$ cat src/rtl/regfile_wb_arbiter_pkg.sv
// Shared CPU definitions used by decode, the register file and the
// write-back arbiter: datapath widths, load funct3 codes, requester IDs
// and the load-width extension helper.
package regfile_wb_arbiter_pkg;

  localparam int XLEN    = 32;
  localparam int IDX_W   = 5;
  localparam int NUM_REQ = 3;

  // Requester identities on the write-back port
  localparam int REQ_ROB = 0;
  localparam int REQ_LSU = 1;
  localparam int REQ_ALU = 2;

  localparam logic [6:0] OPC_LOAD  = 7'b0000011;
  localparam logic [6:0] OPC_STORE = 7'b0100011;

  typedef enum logic [2:0] {
    F3_LB  = 3'b000,
    F3_LH  = 3'b001,
    F3_LW  = 3'b010,
    F3_LBU = 3'b100,
    F3_LHU = 3'b101
  } load_f3_e;

  // Sign/zero extension of a raw result according to its load width.
  // Unknown codes pass the word through untouched.
  function automatic logic [XLEN-1:0] extend_load(input logic [2:0] funct3,
                                                  input logic [XLEN-1:0] d);
    case (funct3)
      F3_LB:   extend_load = {{(XLEN-8){d[7]}}, d[7:0]};
      F3_LH:   extend_load = {{(XLEN-16){d[15]}}, d[15:0]};
      F3_LBU:  extend_load = {{(XLEN-8){1'b0}}, d[7:0]};
      F3_LHU:  extend_load = {{(XLEN-16){1'b0}}, d[15:0]};
      F3_LW:   extend_load = d;
      default: extend_load = d;
    endcase
  endfunction

endpackage

$ cat src/rtl/regfile_wb_arbiter_if.sv
// Write-back request bus between the requesters and the arbiter.
//   req_valid  per-requester request
//   req_ready  per-requester grant (transfer = valid && ready)
//   req_index  packed destination register indices
//   req_data   packed raw result words
//   req_type   packed funct3 load-width codes
// master: requester side; slave: arbiter side.
interface regfile_wb_arbiter_if
  import regfile_wb_arbiter_pkg::*;
#(
  parameter int N_REQ = NUM_REQ,
  parameter int DW    = XLEN,
  parameter int IW    = IDX_W
);
  logic [N_REQ-1:0]    req_valid;
  logic [N_REQ-1:0]    req_ready;
  logic [N_REQ*IW-1:0] req_index;
  logic [N_REQ*DW-1:0] req_data;
  logic [N_REQ*3-1:0]  req_type;

  modport master (output req_valid, req_index, req_data, req_type, input req_ready);
  modport slave  (input req_valid, req_index, req_data, req_type, output req_ready);
endinterface

$ cat src/rtl/regfile_wb_arbiter_rr.sv
// Generic round-robin arbiter.
//   clk, rst_n  clock, async active-low reset (pointer -> 0)
//   req         request vector
//   advance     a grant was accepted this cycle; move pointer past winner
//   grant       one-hot grant, first requester at or after the pointer
module rr_arbiter #(
  parameter int N = 3
) (
  input  logic         clk,
  input  logic         rst_n,
  input  logic [N-1:0] req,
  input  logic         advance,
  output logic [N-1:0] grant
);
  localparam int PW = (N > 1) ? $clog2(N) : 1;
  localparam logic [PW:0] N_W = (PW+1)'(N);

  logic [PW-1:0] ptr_q;
  logic [PW-1:0] ptr_d;
  logic [PW-1:0] gnt_idx_s;
  logic [PW:0]   scan_s;
  logic          found_s;

  // Rotating-priority scan: first request at ptr, ptr+1, ... modulo N
  always_comb begin
    grant     = '0;
    gnt_idx_s = '0;
    found_s   = 1'b0;
    scan_s    = '0;
    for (int i = 0; i < N; i++) begin
      scan_s = {1'b0, ptr_q} + (PW+1)'(i);
      if (scan_s >= N_W) begin
        scan_s = scan_s - N_W;
      end else begin
        scan_s = scan_s;
      end
      if (!found_s && req[scan_s[PW-1:0]]) begin
        grant[scan_s[PW-1:0]] = 1'b1;
        gnt_idx_s             = scan_s[PW-1:0];
        found_s               = 1'b1;
      end else begin
        found_s = found_s;
      end
    end
  end

  // Next pointer: one past the accepted winner, wrapping at N
  always_comb begin
    ptr_d = ptr_q;
    if (advance && found_s) begin
      if (gnt_idx_s == PW'(N-1)) begin
        ptr_d = '0;
      end else begin
        ptr_d = gnt_idx_s + PW'(1);
      end
    end else begin
      ptr_d = ptr_q;
    end
  end

  // Pointer register
  always_ff @(posedge clk or negedge rst_n) begin
    if (!rst_n) begin
      ptr_q <= '0;
    end else begin
      ptr_q <= ptr_d;
    end
  end

endmodule

$ cat src/rtl/regfile_wb_arbiter.sv
// Register-file write-back arbiter: shares the single regfile write port
// between NUM_REQ requesters (0 = ROB commit, 1 = LSU, 2 = ALU).
//   clk, rst_n  clock, async active-low reset
//   flush       squash: no grant this cycle, write stage loads idle
//   wb          request bus (slave side)
//   wr_en/wr_index/wr_data  registered regfile write port, 1 cycle after grant
//   busy_mask   registers targeted by any valid request (x0 excluded)
module regfile_wb_arbiter
  import regfile_wb_arbiter_pkg::*;
#(
  parameter int NUM_REQ_P = NUM_REQ,
  parameter int XLEN_P    = XLEN,
  parameter int IDX_W_P   = IDX_W
) (
  input  logic                      clk,
  input  logic                      rst_n,
  input  logic                      flush,
  regfile_wb_arbiter_if.slave       wb,
  output logic                      wr_en,
  output logic [IDX_W_P-1:0]        wr_index,
  output logic [XLEN_P-1:0]         wr_data,
  output logic [31:0]               busy_mask
);
  logic [NUM_REQ_P-1:0] req_s;
  logic [NUM_REQ_P-1:0] grant_s;
  logic                 transfer_s;
  logic [IDX_W_P-1:0]   sel_index_s;
  logic [XLEN_P-1:0]    sel_data_s;
  logic [2:0]           sel_type_s;
  logic [XLEN_P-1:0]    ext_data_s;
  logic [31:0]          busy_s;

  logic                 wr_en_q, wr_en_d;
  logic [IDX_W_P-1:0]   wr_index_q, wr_index_d;
  logic [XLEN_P-1:0]    wr_data_q, wr_data_d;

  // Flush hides every request from the arbiter, so neither ready nor the
  // pointer advance can happen in a squashed cycle.
  assign req_s      = wb.req_valid & {NUM_REQ_P{~flush}};
  assign transfer_s = |grant_s;

  rr_arbiter #(.N(NUM_REQ_P)) u_rr (
    .clk     (clk),
    .rst_n   (rst_n),
    .req     (req_s),
    .advance (transfer_s),
    .grant   (grant_s)
  );

  // Ready is held low for the whole time reset is asserted.
  assign wb.req_ready = grant_s & {NUM_REQ_P{rst_n}};

  // Select the granted request; grant is one-hot so an AND-OR mux suffices
  always_comb begin
    sel_index_s = '0;
    sel_data_s  = '0;
    sel_type_s  = 3'b000;
    for (int i = 0; i < NUM_REQ_P; i++) begin
      sel_index_s = sel_index_s | (wb.req_index[i*IDX_W_P +: IDX_W_P] & {IDX_W_P{grant_s[i]}});
      sel_data_s  = sel_data_s  | (wb.req_data[i*XLEN_P +: XLEN_P]    & {XLEN_P{grant_s[i]}});
      sel_type_s  = sel_type_s  | (wb.req_type[i*3 +: 3]              & {3{grant_s[i]}});
    end
  end

  assign ext_data_s = extend_load(sel_type_s, sel_data_s);

  // Write stage next state: x0 transfers are accepted but never written
  always_comb begin
    wr_en_d    = 1'b0;
    wr_index_d = wr_index_q;
    wr_data_d  = wr_data_q;
    if (transfer_s && (sel_index_s != '0)) begin
      wr_en_d    = 1'b1;
      wr_index_d = sel_index_s;
      wr_data_d  = ext_data_s;
    end else begin
      wr_en_d = 1'b0;
    end
  end

  // Write stage registers
  always_ff @(posedge clk or negedge rst_n) begin
    if (!rst_n) begin
      wr_en_q    <= 1'b0;
      wr_index_q <= '0;
      wr_data_q  <= '0;
    end else begin
      wr_en_q    <= wr_en_d;
      wr_index_q <= wr_index_d;
      wr_data_q  <= wr_data_d;
    end
  end

  assign wr_en    = wr_en_q;
  assign wr_index = wr_index_q;
  assign wr_data  = wr_data_q;

  // Scoreboard view: every register some valid request targets, x0 never
  always_comb begin
    busy_s = 32'h0000_0000;
    for (int i = 0; i < NUM_REQ_P; i++) begin
      if (wb.req_valid[i]) begin
        busy_s[wb.req_index[i*IDX_W_P +: IDX_W_P]] = 1'b1;
      end else begin
        busy_s = busy_s;
      end
    end
    busy_s[0] = 1'b0;
  end

  assign busy_mask = busy_s;

endmodule
$ cat src/flat_wrapper.sv
// flat-port wrapper written by rule: the top's interface ports become plain ports
module regfile_wb_arbiter_flat import regfile_wb_arbiter_pkg::*;
#(
  parameter int NUM_REQ_P = NUM_REQ,
  parameter int XLEN_P    = XLEN,
  parameter int IDX_W_P   = IDX_W
)
  (clk, rst_n, flush, wr_en, wr_index, wr_data, busy_mask, wb_req_valid, wb_req_index, wb_req_data, wb_req_type, wb_req_ready);
  regfile_wb_arbiter_if wb_i ();
  input  logic clk;
  input  logic rst_n;
  input  logic flush;
  output logic wr_en;
  output logic [IDX_W_P-1:0] wr_index;
  output logic [XLEN_P-1:0] wr_data;
  output logic [31:0] busy_mask;
  input wire logic [$bits(wb_i.req_valid)-1:0] wb_req_valid;
  input wire logic [$bits(wb_i.req_index)-1:0] wb_req_index;
  input wire logic [$bits(wb_i.req_data)-1:0] wb_req_data;
  input wire logic [$bits(wb_i.req_type)-1:0] wb_req_type;
  output wire logic [$bits(wb_i.req_ready)-1:0] wb_req_ready;
  assign wb_i.req_valid = wb_req_valid;
  assign wb_i.req_index = wb_req_index;
  assign wb_i.req_data = wb_req_data;
  assign wb_i.req_type = wb_req_type;
  assign wb_req_ready = wb_i.req_ready;
  regfile_wb_arbiter #(.NUM_REQ_P(NUM_REQ_P), .XLEN_P(XLEN_P), .IDX_W_P(IDX_W_P)) u_core (.clk(clk), .rst_n(rst_n), .flush(flush), .wb(wb_i), .wr_en(wr_en), .wr_index(wr_index), .wr_data(wr_data), .busy_mask(busy_mask));
endmodule
$ cat config.mk
export PLATFORM = ihp-sg13g2
export DESIGN_NAME = regfile_wb_arbiter_flat
export DESIGN_NICKNAME = d
export VERILOG_FILES = /design/src/rtl/regfile_wb_arbiter_pkg.sv /design/src/rtl/regfile_wb_arbiter_if.sv /design/src/rtl/regfile_wb_arbiter_rr.sv /design/src/rtl/regfile_wb_arbiter.sv /design/src/flat_wrapper.sv
export SDC_FILE = /design/constraint.sdc
export NUM_CORES = 1
export LEC_CHECK = 0
export BUFFER_PORTS_ARGS = -buffer_cell sg13g2_buf_2
export CORE_MARGIN = 20
export CORE_UTILIZATION = 52
export DETAILED_ROUTE_END_ITERATION = 10
export PLACE_DENSITY = 0.89
export SYNTH_ARGS = -nofsm -noshare
export SYNTH_HDL_FRONTEND = slang
export SYNTH_SLANG_ARGS = --single-unit
$ cat constraint.sdc
create_clock -name clk -period 2.65 [get_ports clk]
set_input_delay 0 -clock clk [delete_from_list [all_inputs] [get_ports clk]]
set_output_delay 0 -clock clk [all_outputs]
set_load 0.01 [all_outputs]
==> impl_metrics.tcl, run 1 <==
set metrics [dict create \
    switchingPower_mw 0.665 \
    fin_worst_skew_ns 0.00500 \
    fin_cells 622 \
    grt.total_usage_pct 11.4 \
    syn_area_um2 5900 \
    start_util_pct 54.5 \
    multi_input_area_um2 3340 \
    fill_cells 522 \
    powerDensity_nw_per_um2 308 \
    ys_ff_latch 40 \
    drv_fanout 0 \
    p_leak_nw 252 \
    use_metal4_pct 0.172 \
    floorplan.tapcells 0 \
    drt-initial-drc-count 402 \
    antenna_found_initial 0 \
    crit_chain "buf_1, xor2_1, a221oi_1, buf_1, and2_1, a221oi_1, nand4_1, o21ai_1, mux2_1" \
    metal4_length_um 1080 \
    dieArea_um2 21500 \
    grt_pass1_vias 3878 \
    seqPwrFrac_pct 52.2 \
    report.final.slew_viol_count 0 \
    finalSetupViolCount 0 \
    cts_buffer_depth 2 \
    portBuffers 197 \
    status "finished, final reports clean" \
    top_usage_layer "Metal2" \
    ant_nets 0 \
    gp_congestion 0.619 \
    clock-sinks 40 \
    peakVddDrop_uv 3690 \
    drc 0 \
    fin_crit_sh_pct 89.7 \
    grt.overflow.total 0 \
    grt_max_degree 9 \
    criticalPathCategory "register to register" \
    synth.top_cell.area_share_pct 33.2 \
    critPathRequiredTime_ns 2.75 \
    grt_use_metal3_pct 17.5 \
    drt_pass1_iterations 5 \
    area_growth_pct 29.7 \
    dpl.cell_count 612 \
    worst_pin_slew_ns 0.597 \
    p_comb_share_pct 36.8 \
    die_w_um 147 \
    grt_pass1_wl_um 27800 \
    worstPathMaxFanout 8 \
    wl_metal3_um 8500 \
    cp.arrival_ns 2.48 \
    metal2_length_um 9290 \
    endpoint_kind "register" \
    drive_gt1_share_pct 34.1 \
    clk_pin_slew_worst_paths_ns 0.05 \
    vias_per_cell 6.48 \
    hp-class "primary input to register" \
    routed_wirelength_um 18900 \
    cts_tree "built" \
    cts_resized 0 \
    crit_buf_inv 2 \
    clk_latency_ns 0.22 \
    ys_types 28 \
    relSlewSlack_pct 76.2 \
    rsz0062_at_grt "false" \
    swShare_pct 28.2 \
    critPathSlowestCell "nand4_1" \
    critPathLaunchType "register" \
    routed-via-count 4029 \
    clkPwrFrac_pct 11.0 \
    slowest_delay_ns 0.56 \
    synth_warnings 1 \
    synthCells 418 \
    core_area_um2 10800 \
    cpLargestDelayFamily "simple AND/OR/NAND/NOR gates" \
    p_total_mw 2.35 \
    synthTopCellsByArea "dfrbpq_1, mux2_1, a22oi_1" \
    max_freq_mhz 421 \
    seq_area_um2 1960 \
    insertedDiodeCount 0 \
    avgSynthCellArea_um2 14.1 \
    fin_crit_ns 2.38 \
    die_h_um 147 \
    ys_seq_area_share_pct 33.2 \
    nNetsFinal 750 \
    grt_use_metal2_pct 29.4 \
    ios 199 \
    synth_top_cell_by_area "dfrbpq_1" \
    h-tree-depth 3 \
    row_count 27 \
    place_hpwl_um 16000 \
    tns_ns 0 \
    avgRoutedWirePerCell_um 30.4 \
    synthesis.nets 544 \
    max_cap_violations 0 \
    finalHoldViolations 0 \
    cts_made_buffers 9 \
    cts-root-buf "buf_4" \
    p_int_mw 1.69 \
]
## cells in the mapped netlist
cell type / n
o21ai_1: 52
a22oi_1: 46
nand2_1: 44
dfrbpq_1: 40
and2_1: 37
mux2_1: 32
a221oi_1: 31
inv_1: 28
buf_1: 20
nor3_1: 19
nor2_1: 10
nor2b_1: 8
buf_4: 7
a21o_1: 6
buf_2: 6
buf_8: 6
nand2b_1: 6
nor2b_2: 4
and3_1: 3
nand3_1: 3
nand3b_1: 2
nand4_1: 2
a21oi_1: 1
nand2_2: 1
nor4_2: 1
tielo: 1
xnor2_1: 1
xor2_1: 1
## layout make-up
cell class              count  share of cell area, %
multi-input cells         310                   43.6
repair buffers            234                   27.0
flip-flops and latches     40                   25.6
inverters                  28                   1.99
clock buffers               9                   1.71
tie cells                   1                 0.0948
## cells by family (layout without fill, tap and decap cells)
group,Yosys count,in the layout,synth area share (%)
DFF,40,40,33.2
buffers and inverters,67,271,10.1
AOI/OAI and AO/OA,136,136,25.5
xor gates and xnor gates,2,2,0.492
muxes,32,32,9.84
other,1,1,0.123
and+or+nand+nor,140,140,20.7
## per-layer routing
layer	vias to the layer above	part of all wire, %
Metal3	206	45
Metal5	-	0.19
Metal4	6	5.7
Metal2	1866	49
Metal1	1951	-
## worst register-to-register path: stages (launching register included)
cell	delay (ns)
dfrbpq_1	0.25
buf_1	0.16
xor2_1	0.17
a221oi_1	0.24
buf_1	0.20
and2_1	0.11
a221oi_1	0.26
nand4_1	0.56
o21ai_1	0.16
mux2_1	0.14
## metrics by stage
stage	instance area [µm²]	utilization, %	hold WS, ns	setup WS [ns]
CTS	7650	70.7	0.0665	0.339
global route	7650	70.7	0.0699	0.116
finish	7650	70.7	0.0693	0.274
detailed placement	7510	69.3	0.211	0.361
floorplan	5900	-	0.0707	1.12
global placement	7510	69.3	0.209	0.511
## placed cells by master, fill, tap and decap left out, drive strengths merged
cell           n
nor2b         12
buf          242
nand2b         6
dlygate4sd3    1
nand4          2
nor4           1
nor3          19
nand3b         2
a21oi          1
a221oi        31
a21o           6
o21ai         52
xnor2          1
and3           3
nand2         45
nor2          10
and2          37
inv           28
nand3          3
xor2           1
mux2          32
dfrbpq        40
tielo          1
a22oi         46
## timing repair
item / in CTS / in global routing
setup buffers: 0 / 0
hold buffers: 1 / 0
hold endpoints to repair: 2 / 0
## flip-flops by register name (all words and copies together) (netlist names)
name / count
u_core.u_rr.ptr_q: 2
u_core.wr_data: 32
u_core.wr_index: 5
u_core.wr_en: 1
## path summary, 6_finish.rpt
path | startpoint | to | slack, ns | cells past startpoint
min | wb_req_data[38] | u_core.wr_data[6] | 0.07 | 4
max reg2reg | u_core.u_rr.ptr_q[0] | u_core.wr_data[12] | 0.27 | 9
min reg2reg | u_core.wr_index[4] | u_core.wr_index[4] | 0.31 | 1
min in group asynchronous | rst_n | u_core.wr_en | 0.36 | 2
max in group asynchronous | rst_n | u_core.wr_data[7] | 1.70 | 4
max | u_core.u_rr.ptr_q[0] | u_core.wr_data[12] | 0.27 | 9
## power groups by stage
stage	registers (mW)	logic (mW)	clock network, mW
after floorplan	1.26	0.499	0
after global placement	1.22	0.821	0
after detailed placement	1.23	0.857	0
after CTS	1.23	0.862	0.260
after global routing	1.24	0.927	0.284
final	1.23	0.866	0.260
(Power assumes the default switching activity.)
==> inputs of run 2 (changes only) <==
--- a/config.mk
+++ b/config.mk
@@ -7,9 +7,10 @@
 export LEC_CHECK = 0
 export BUFFER_PORTS_ARGS = -buffer_cell sg13g2_buf_2
 export CORE_MARGIN = 20
-export CORE_UTILIZATION = 52
+export CORE_UTILIZATION = 48
 export DETAILED_ROUTE_END_ITERATION = 10
-export PLACE_DENSITY = 0.89
+export PLACE_DENSITY = 0.83
+export RECOVER_POWER = 50
 export SYNTH_ARGS = -nofsm -noshare
 export SYNTH_HDL_FRONTEND = slang
 export SYNTH_SLANG_ARGS = --single-unit
==> constraint.sdc (replaced) <==
create_clock -name clk -period 2.2 [get_ports clk]
set_input_delay 0 -clock clk [delete_from_list [all_inputs] [get_ports clk]]
set_output_delay 0 -clock clk [all_outputs]
set_load 0.01 [all_outputs]
==> run 2 against run 1 <==
Global-route usage shrank 0.81 points. Via count shrank 2.4%. Clock power grew 18%. Clock-buffer cell count is the same. Maximum frequency grew 16%. Flip-flop and latch count is the same. Critical endpoint is now u_core.wr_data[13]. Critical path depth shrank 2. Largest cell class unchanged. Largest power group unchanged.
==> impl_metrics.tcl, run 2 (synthesis results as in run 1) <==
set metrics [dict create \
    status "finished, final reports clean" \
    seq_area_um2 1960 \
    hp-class "primary input to register" \
    ff2ff_path_depth 7 \
    cts_resized 0 \
    metal4_length_um 1100 \
    drt-initial-drc-count 318 \
    finalHoldViolations 0 \
    worstPathMaxFanout 8 \
    fin_worst_skew_ns 0.00703 \
    gp_congestion 0.588 \
    max_cap_violations 0 \
    antenna_found_initial 0 \
    criticalPathCategory "register to register" \
    reg2reg_from "u_core.u_rr.ptr_q[1]" \
    drt_pass1_iterations 4 \
    routed_wirelength_um 18500 \
    worstHoldStart "wb_req_data[34]" \
    utilization_pct 65.3 \
    start_util_pct 50.5 \
    powerDensity_nw_per_um2 362 \
    h-tree-depth 3 \
    nNetsFinal 756 \
    clk_latency_ns 0.22 \
    fill_cells 662 \
    cts_buffer_depth 2 \
    ios 199 \
    cts-root-buf "buf_4" \
    drive_gt1_share_pct 28.5 \
    multi_input_area_um2 3340 \
    routed-via-count 3932 \
    r2r_slack_ns 0.15 \
    hold_buffers 0 \
    die_w_um 151 \
    dpl_cell_area_um2 7540 \
    design_area_um2 7630 \
    grt.overflow.total 0 \
    worst_pin_slew_ns 0.606 \
    place_hpwl_um 15800 \
    clock-sinks 40 \
    cts_tree "built" \
    wl_metal3_um 8960 \
    grt_pass1_wl_um 26900 \
    finalSetupViolCount 0 \
    largest_reg_flops 32 \
    core_area_um2 11700 \
    ant_nets 0 \
    metal2_length_um 8440 \
    p_leak_nw 290 \
    fin_crit_ns 2.05 \
    worst_hold_path.endpoint "u_core.wr_data[2]" \
    area_growth_pct 29.3 \
    clk_pin_slew_worst_paths_ns 0.04 \
    timing.rr.end "u_core.wr_data[13]" \
    insertedDiodeCount 0 \
    vias_per_cell 6.26 \
    floorplan.tapcells 0 \
    critPathLaunchType "register" \
    max_freq_mhz 488 \
    crit_path_start "u_core.u_rr.ptr_q[1]" \
    holdPathStages 4 \
    report.final.slew_viol_count 0 \
    fin_crit_sh_pct 93.1 \
    drc 0 \
    layout_commonest_cell "buf_2" \
    dieArea_um2 22800 \
    hold_ws_ns 0.0673 \
    grt_pass1_vias 3957 \
    peakVddDrop_uv 4300 \
    row_count 28 \
    critPathRequiredTime_ns 2.31 \
    avgRoutedWirePerCell_um 29.5 \
    cts_made_buffers 9 \
    portBuffers 197 \
    relSlewSlack_pct 75.8 \
    final_cell_mix "buf_2, buf_1, o21ai_1" \
    cp.arrival_ns 2.15 \
    die_h_um 151 \
    grt.total_usage_pct 10.6 \
    grt_max_degree 9 \
    tns_ns 0 \
    endpoint_kind "register" \
    drv_fanout 0 \
]
==> run 2: changes by cell type in the layout (fill, tap and decap cells not counted) <==
cell           previous run  this run
buf_1                    36        76
buf_2                   197       164
dlygate4sd3_1             1         0
==> run 2: final cells by class <==
| class | instances | share of cell area, % |
|---|---|---|
| Multi-Input combinational cell | 310 | 43.8 |
| Timing Repair Buffer | 240 | 26.7 |
| Sequential cell | 40 | 25.7 |
| Inverter | 28 | 2.00 |
| Clock buffer | 9 | 1.71 |
| Tie cell | 1 | 0.0951 |
==> run 2: what timing repair did <==
action	4_1_cts	5_1_grt
setup buffers	0	4
endpoints found under the setup margin	0	15
endpoints found under the hold margin	0	0
==> run 2: worst max path at each step <==
| stage | slack, ns | end | cells past startpoint |
|---|---|---|---|
| floorplan | 0.67 | u_core.wr_data[21] | 11 |
| global placement | 0.27 | u_core.wr_data[26] | 9 |
| detailed placement | 0.13 | u_core.wr_data[29] | 9 |
| CTS | 0.10 | u_core.wr_data[29] | 9 |
| global route | -0.01 | u_core.wr_data[13] | 7 |
| finish | 0.15 | u_core.wr_data[13] | 7 |
==> run 2: critical path: stages (launching register included) <==
cell and delay [ns]:
dfrbpq_1 0.22, buf_1 0.18, o21ai_1 0.18, and2_1 0.22, a221oi_1 0.38, nand4_1 0.49
o21ai_1 0.14, mux2_1 0.12
==> run 2: through the flow <==
| step | cells | setup WS [ns] | total power, mW |
|---|---|---|---|
| after floorplan | 418 | 0.674 | 2.11 |
| after global placement | 615 | 0.270 | 2.48 |
| after detailed placement | 615 | 0.128 | 2.51 |
| after CTS | 624 | 0.103 | 2.82 |
| after global routing | 628 | -0.0134 | 2.90 |
| final | 628 | 0.152 | 2.76 |
==> run 2: where the power goes <==
part | internal, mW | switching, mW
sequential | 1.37 | 0.0916
clock | 0.150 | 0.157
combinational | 0.472 | 0.517
total | 1.99 | 0.766
==> run 2: metal layers <==
layer	share of wire (%)	GRT usage, %
Metal5	0.076	0
Metal2	46	25.9
Metal4	5.9	0.144
Metal3	48	17.4
==> inputs of run 3 (changes only) <==
--- a/config.mk
+++ b/config.mk
@@ -7,9 +7,9 @@
 export LEC_CHECK = 0
 export BUFFER_PORTS_ARGS = -buffer_cell sg13g2_buf_2
 export CORE_MARGIN = 20
-export CORE_UTILIZATION = 48
+export CORE_UTILIZATION = 52
 export DETAILED_ROUTE_END_ITERATION = 10
-export PLACE_DENSITY = 0.83
+export PLACE_DENSITY = 0.89
 export RECOVER_POWER = 50
 export SYNTH_ARGS = -nofsm -noshare
 export SYNTH_HDL_FRONTEND = slang
==> constraint.sdc (replaced) <==
create_clock -name clk -period 2.6 [get_ports clk]
set_input_delay 0 -clock clk [delete_from_list [all_inputs] [get_ports clk]]
set_output_delay 0 -clock clk [all_outputs]
set_load 0.01 [all_outputs]
==> run 3 against run 2 <==
Utilization increased by 5.3 points. Die area decreased by 5.7%. Routed wire length increased by 0.84%. Combinational power decreased by 14%. Sequential power decreased by 14%. First-iteration DRC count decreased by 9.4%.
==> impl_metrics.tcl, run 3 (synthesis results as in run 1) <==
set metrics [dict create \
    relSlewSlack_pct 77.1 \
    tns_ns 0 \
    finalSetupViolCount 0 \
    clk_pin_slew_worst_paths_ns 0.04 \
    place_hpwl_um 16000 \
    dpl.cell_count 616 \
    critPathRequiredTime_ns 2.70 \
    largest_reg_flops 32 \
    final_cell_mix "buf_2, buf_1, o21ai_1" \
    rsz0062_at_grt "false" \
    p_comb_share_pct 36.1 \
    grt.overflow.total 0 \
    vias_per_cell 6.46 \
    grt.total_usage_pct 11.2 \
    cts_resized 0 \
    seqPwrFrac_pct 52.8 \
    core_area_um2 10800 \
    avgRoutedWirePerCell_um 29.7 \
    fin_worst_skew_ns 0.00358 \
    insertedDiodeCount 0 \
    powerDensity_nw_per_um2 309 \
    fin_cells 629 \
    status "finished, final reports clean" \
    drt-initial-drc-count 288 \
    cts-root-buf "buf_4" \
    hp-class "primary input to register" \
    worst_pin_slew_ns 0.575 \
    ant_nets 0 \
    start_util_pct 54.5 \
    clock-sinks 40 \
    antenna_found_initial 0 \
    grt_pass1_vias 3938 \
    die_w_um 147 \
    cp.arrival_ns 2.55 \
    fin_crit_ns 2.44 \
    clk_latency_ns 0.22 \
    criticalPathCategory "register to register" \
    worstPathMaxFanout 8 \
    grt_pass1_wl_um 27500 \
    portBuffers 197 \
    endpoint_kind "register" \
    max_freq_mhz 409 \
    p_int_mw 1.68 \
    fin_crit_sh_pct 94.0 \
    layout_commonest_cell "buf_2" \
    row_count 27 \
    cts_buffer_depth 2 \
    cts_made_buffers 9 \
    h-tree-depth 3 \
    floorplan.tapcells 0 \
    report.final.slew_viol_count 0 \
    critPathLaunchType "register" \
    design_area_um2 7650 \
    drive_gt1_share_pct 27.3 \
    cts_tree "built" \
    dpl_cell_area_um2 7540 \
    routed_wirelength_um 18700 \
    drv_fanout 0 \
    die_h_um 147 \
    clkPwrFrac_pct 11.2 \
    drc 0 \
    peakVddDrop_uv 5200 \
    grt_max_degree 9 \
    gp_congestion 0.615 \
    drt_pass1_iterations 4 \
    switchingPower_mw 0.676 \
    area_growth_pct 29.6 \
    ios 199 \
    dieArea_um2 21500 \
    swShare_pct 28.6 \
    finalHoldViolations 0 \
    p_leak_nw 247 \
    nNetsFinal 757 \
    max_cap_violations 0 \
    routed-via-count 4063 \
]
[run 3: cell count changes in the layout (fill, tap and decap cells not counted)]
cell and delta:
buf_4 +1, dlygate4sd3_1 +2, buf_2 -8, buf_1 +6
[run 3: critical path, stage by stage, from the launching register on]
cell and delay, ns:
dfrbpq_1 0.25, buf_1 0.16, xor2_1 0.18, a221oi_1 0.26, buf_1 0.21, and2_1 0.11, a221oi_1 0.32, nand4_1 0.40
buf_1 0.23, o21ai_1 0.08, mux2_1 0.13
[run 3: final cells by class]
| type | instances | area (µm²) |
|---|---|---|
| clock buffers | 9 | 131 |
| fillers | 547 | 3180 |
| inverters | 28 | 152 |
| multi-input cells | 310 | 3340 |
| flip-flops and latches | 40 | 1960 |
| tie cells | 1 | 7.26 |
| repair buffers | 241 | 2060 |
[run 3: layer usage]
layer   track usage (%)  wire (µm)  up-vias
Metal5                0         11        -
Metal4           0.0430        915        4
Metal3             17.7       8430      193
Metal2             28.6       9320     1892
Metal1                -          -     1974
[run 3: path summary, 6_finish.rpt]
kind                                           end  slack (ns)                 start  depth (start not counted)
min in group asynchronous             u_core.wr_en        0.40                 rst_n                          2
worst max-delay path            u_core.wr_data[30]        0.16  u_core.u_rr.ptr_q[0]                         10
worst max register to register  u_core.wr_data[30]        0.16  u_core.u_rr.ptr_q[0]                         10
worst min-delay path             u_core.wr_data[1]        0.08       wb_req_data[33]                          4
max in group asynchronous       u_core.wr_data[23]        1.44                 rst_n                          5
worst min register to register  u_core.wr_index[2]        0.31    u_core.wr_index[2]                          1
[run 3: timing repair]
item,4_1_cts,5_1_grt
hold endpoints to repair,3,0
hold buffers,2,0
setup buffers,0,2
setup endpoints to repair,0,4
[run 3: metrics by stage]
stage / utilization [%] / hold WS (ns) / worst slack (ns) / power (mW)
2_1_floorplan: - / 0.0707 / 1.07 / 1.79
4_1_cts: 71.1 / 0.0666 / 0.161 / 2.40
5_1_grt: 70.6 / 0.0636 / 0.0257 / 2.46
3_5_place_dp: 69.6 / 0.186 / 0.179 / 2.14
3_3_place_gp: 69.6 / 0.178 / 0.403 / 2.09
6_report: 70.6 / 0.0755 / 0.155 / 2.36
[run 3: power groups by stage]
| stage | registers [mW] | clock network (mW) | logic [mW] |
|---|---|---|---|
| global placement | 1.25 | 0 | 0.846 |
| detailed placement | 1.26 | 0 | 0.882 |
| CTS | 1.25 | 0.266 | 0.886 |
| floorplan | 1.28 | 0 | 0.509 |
| global route | 1.26 | 0.291 | 0.910 |
| finish | 1.25 | 0.263 | 0.852 |
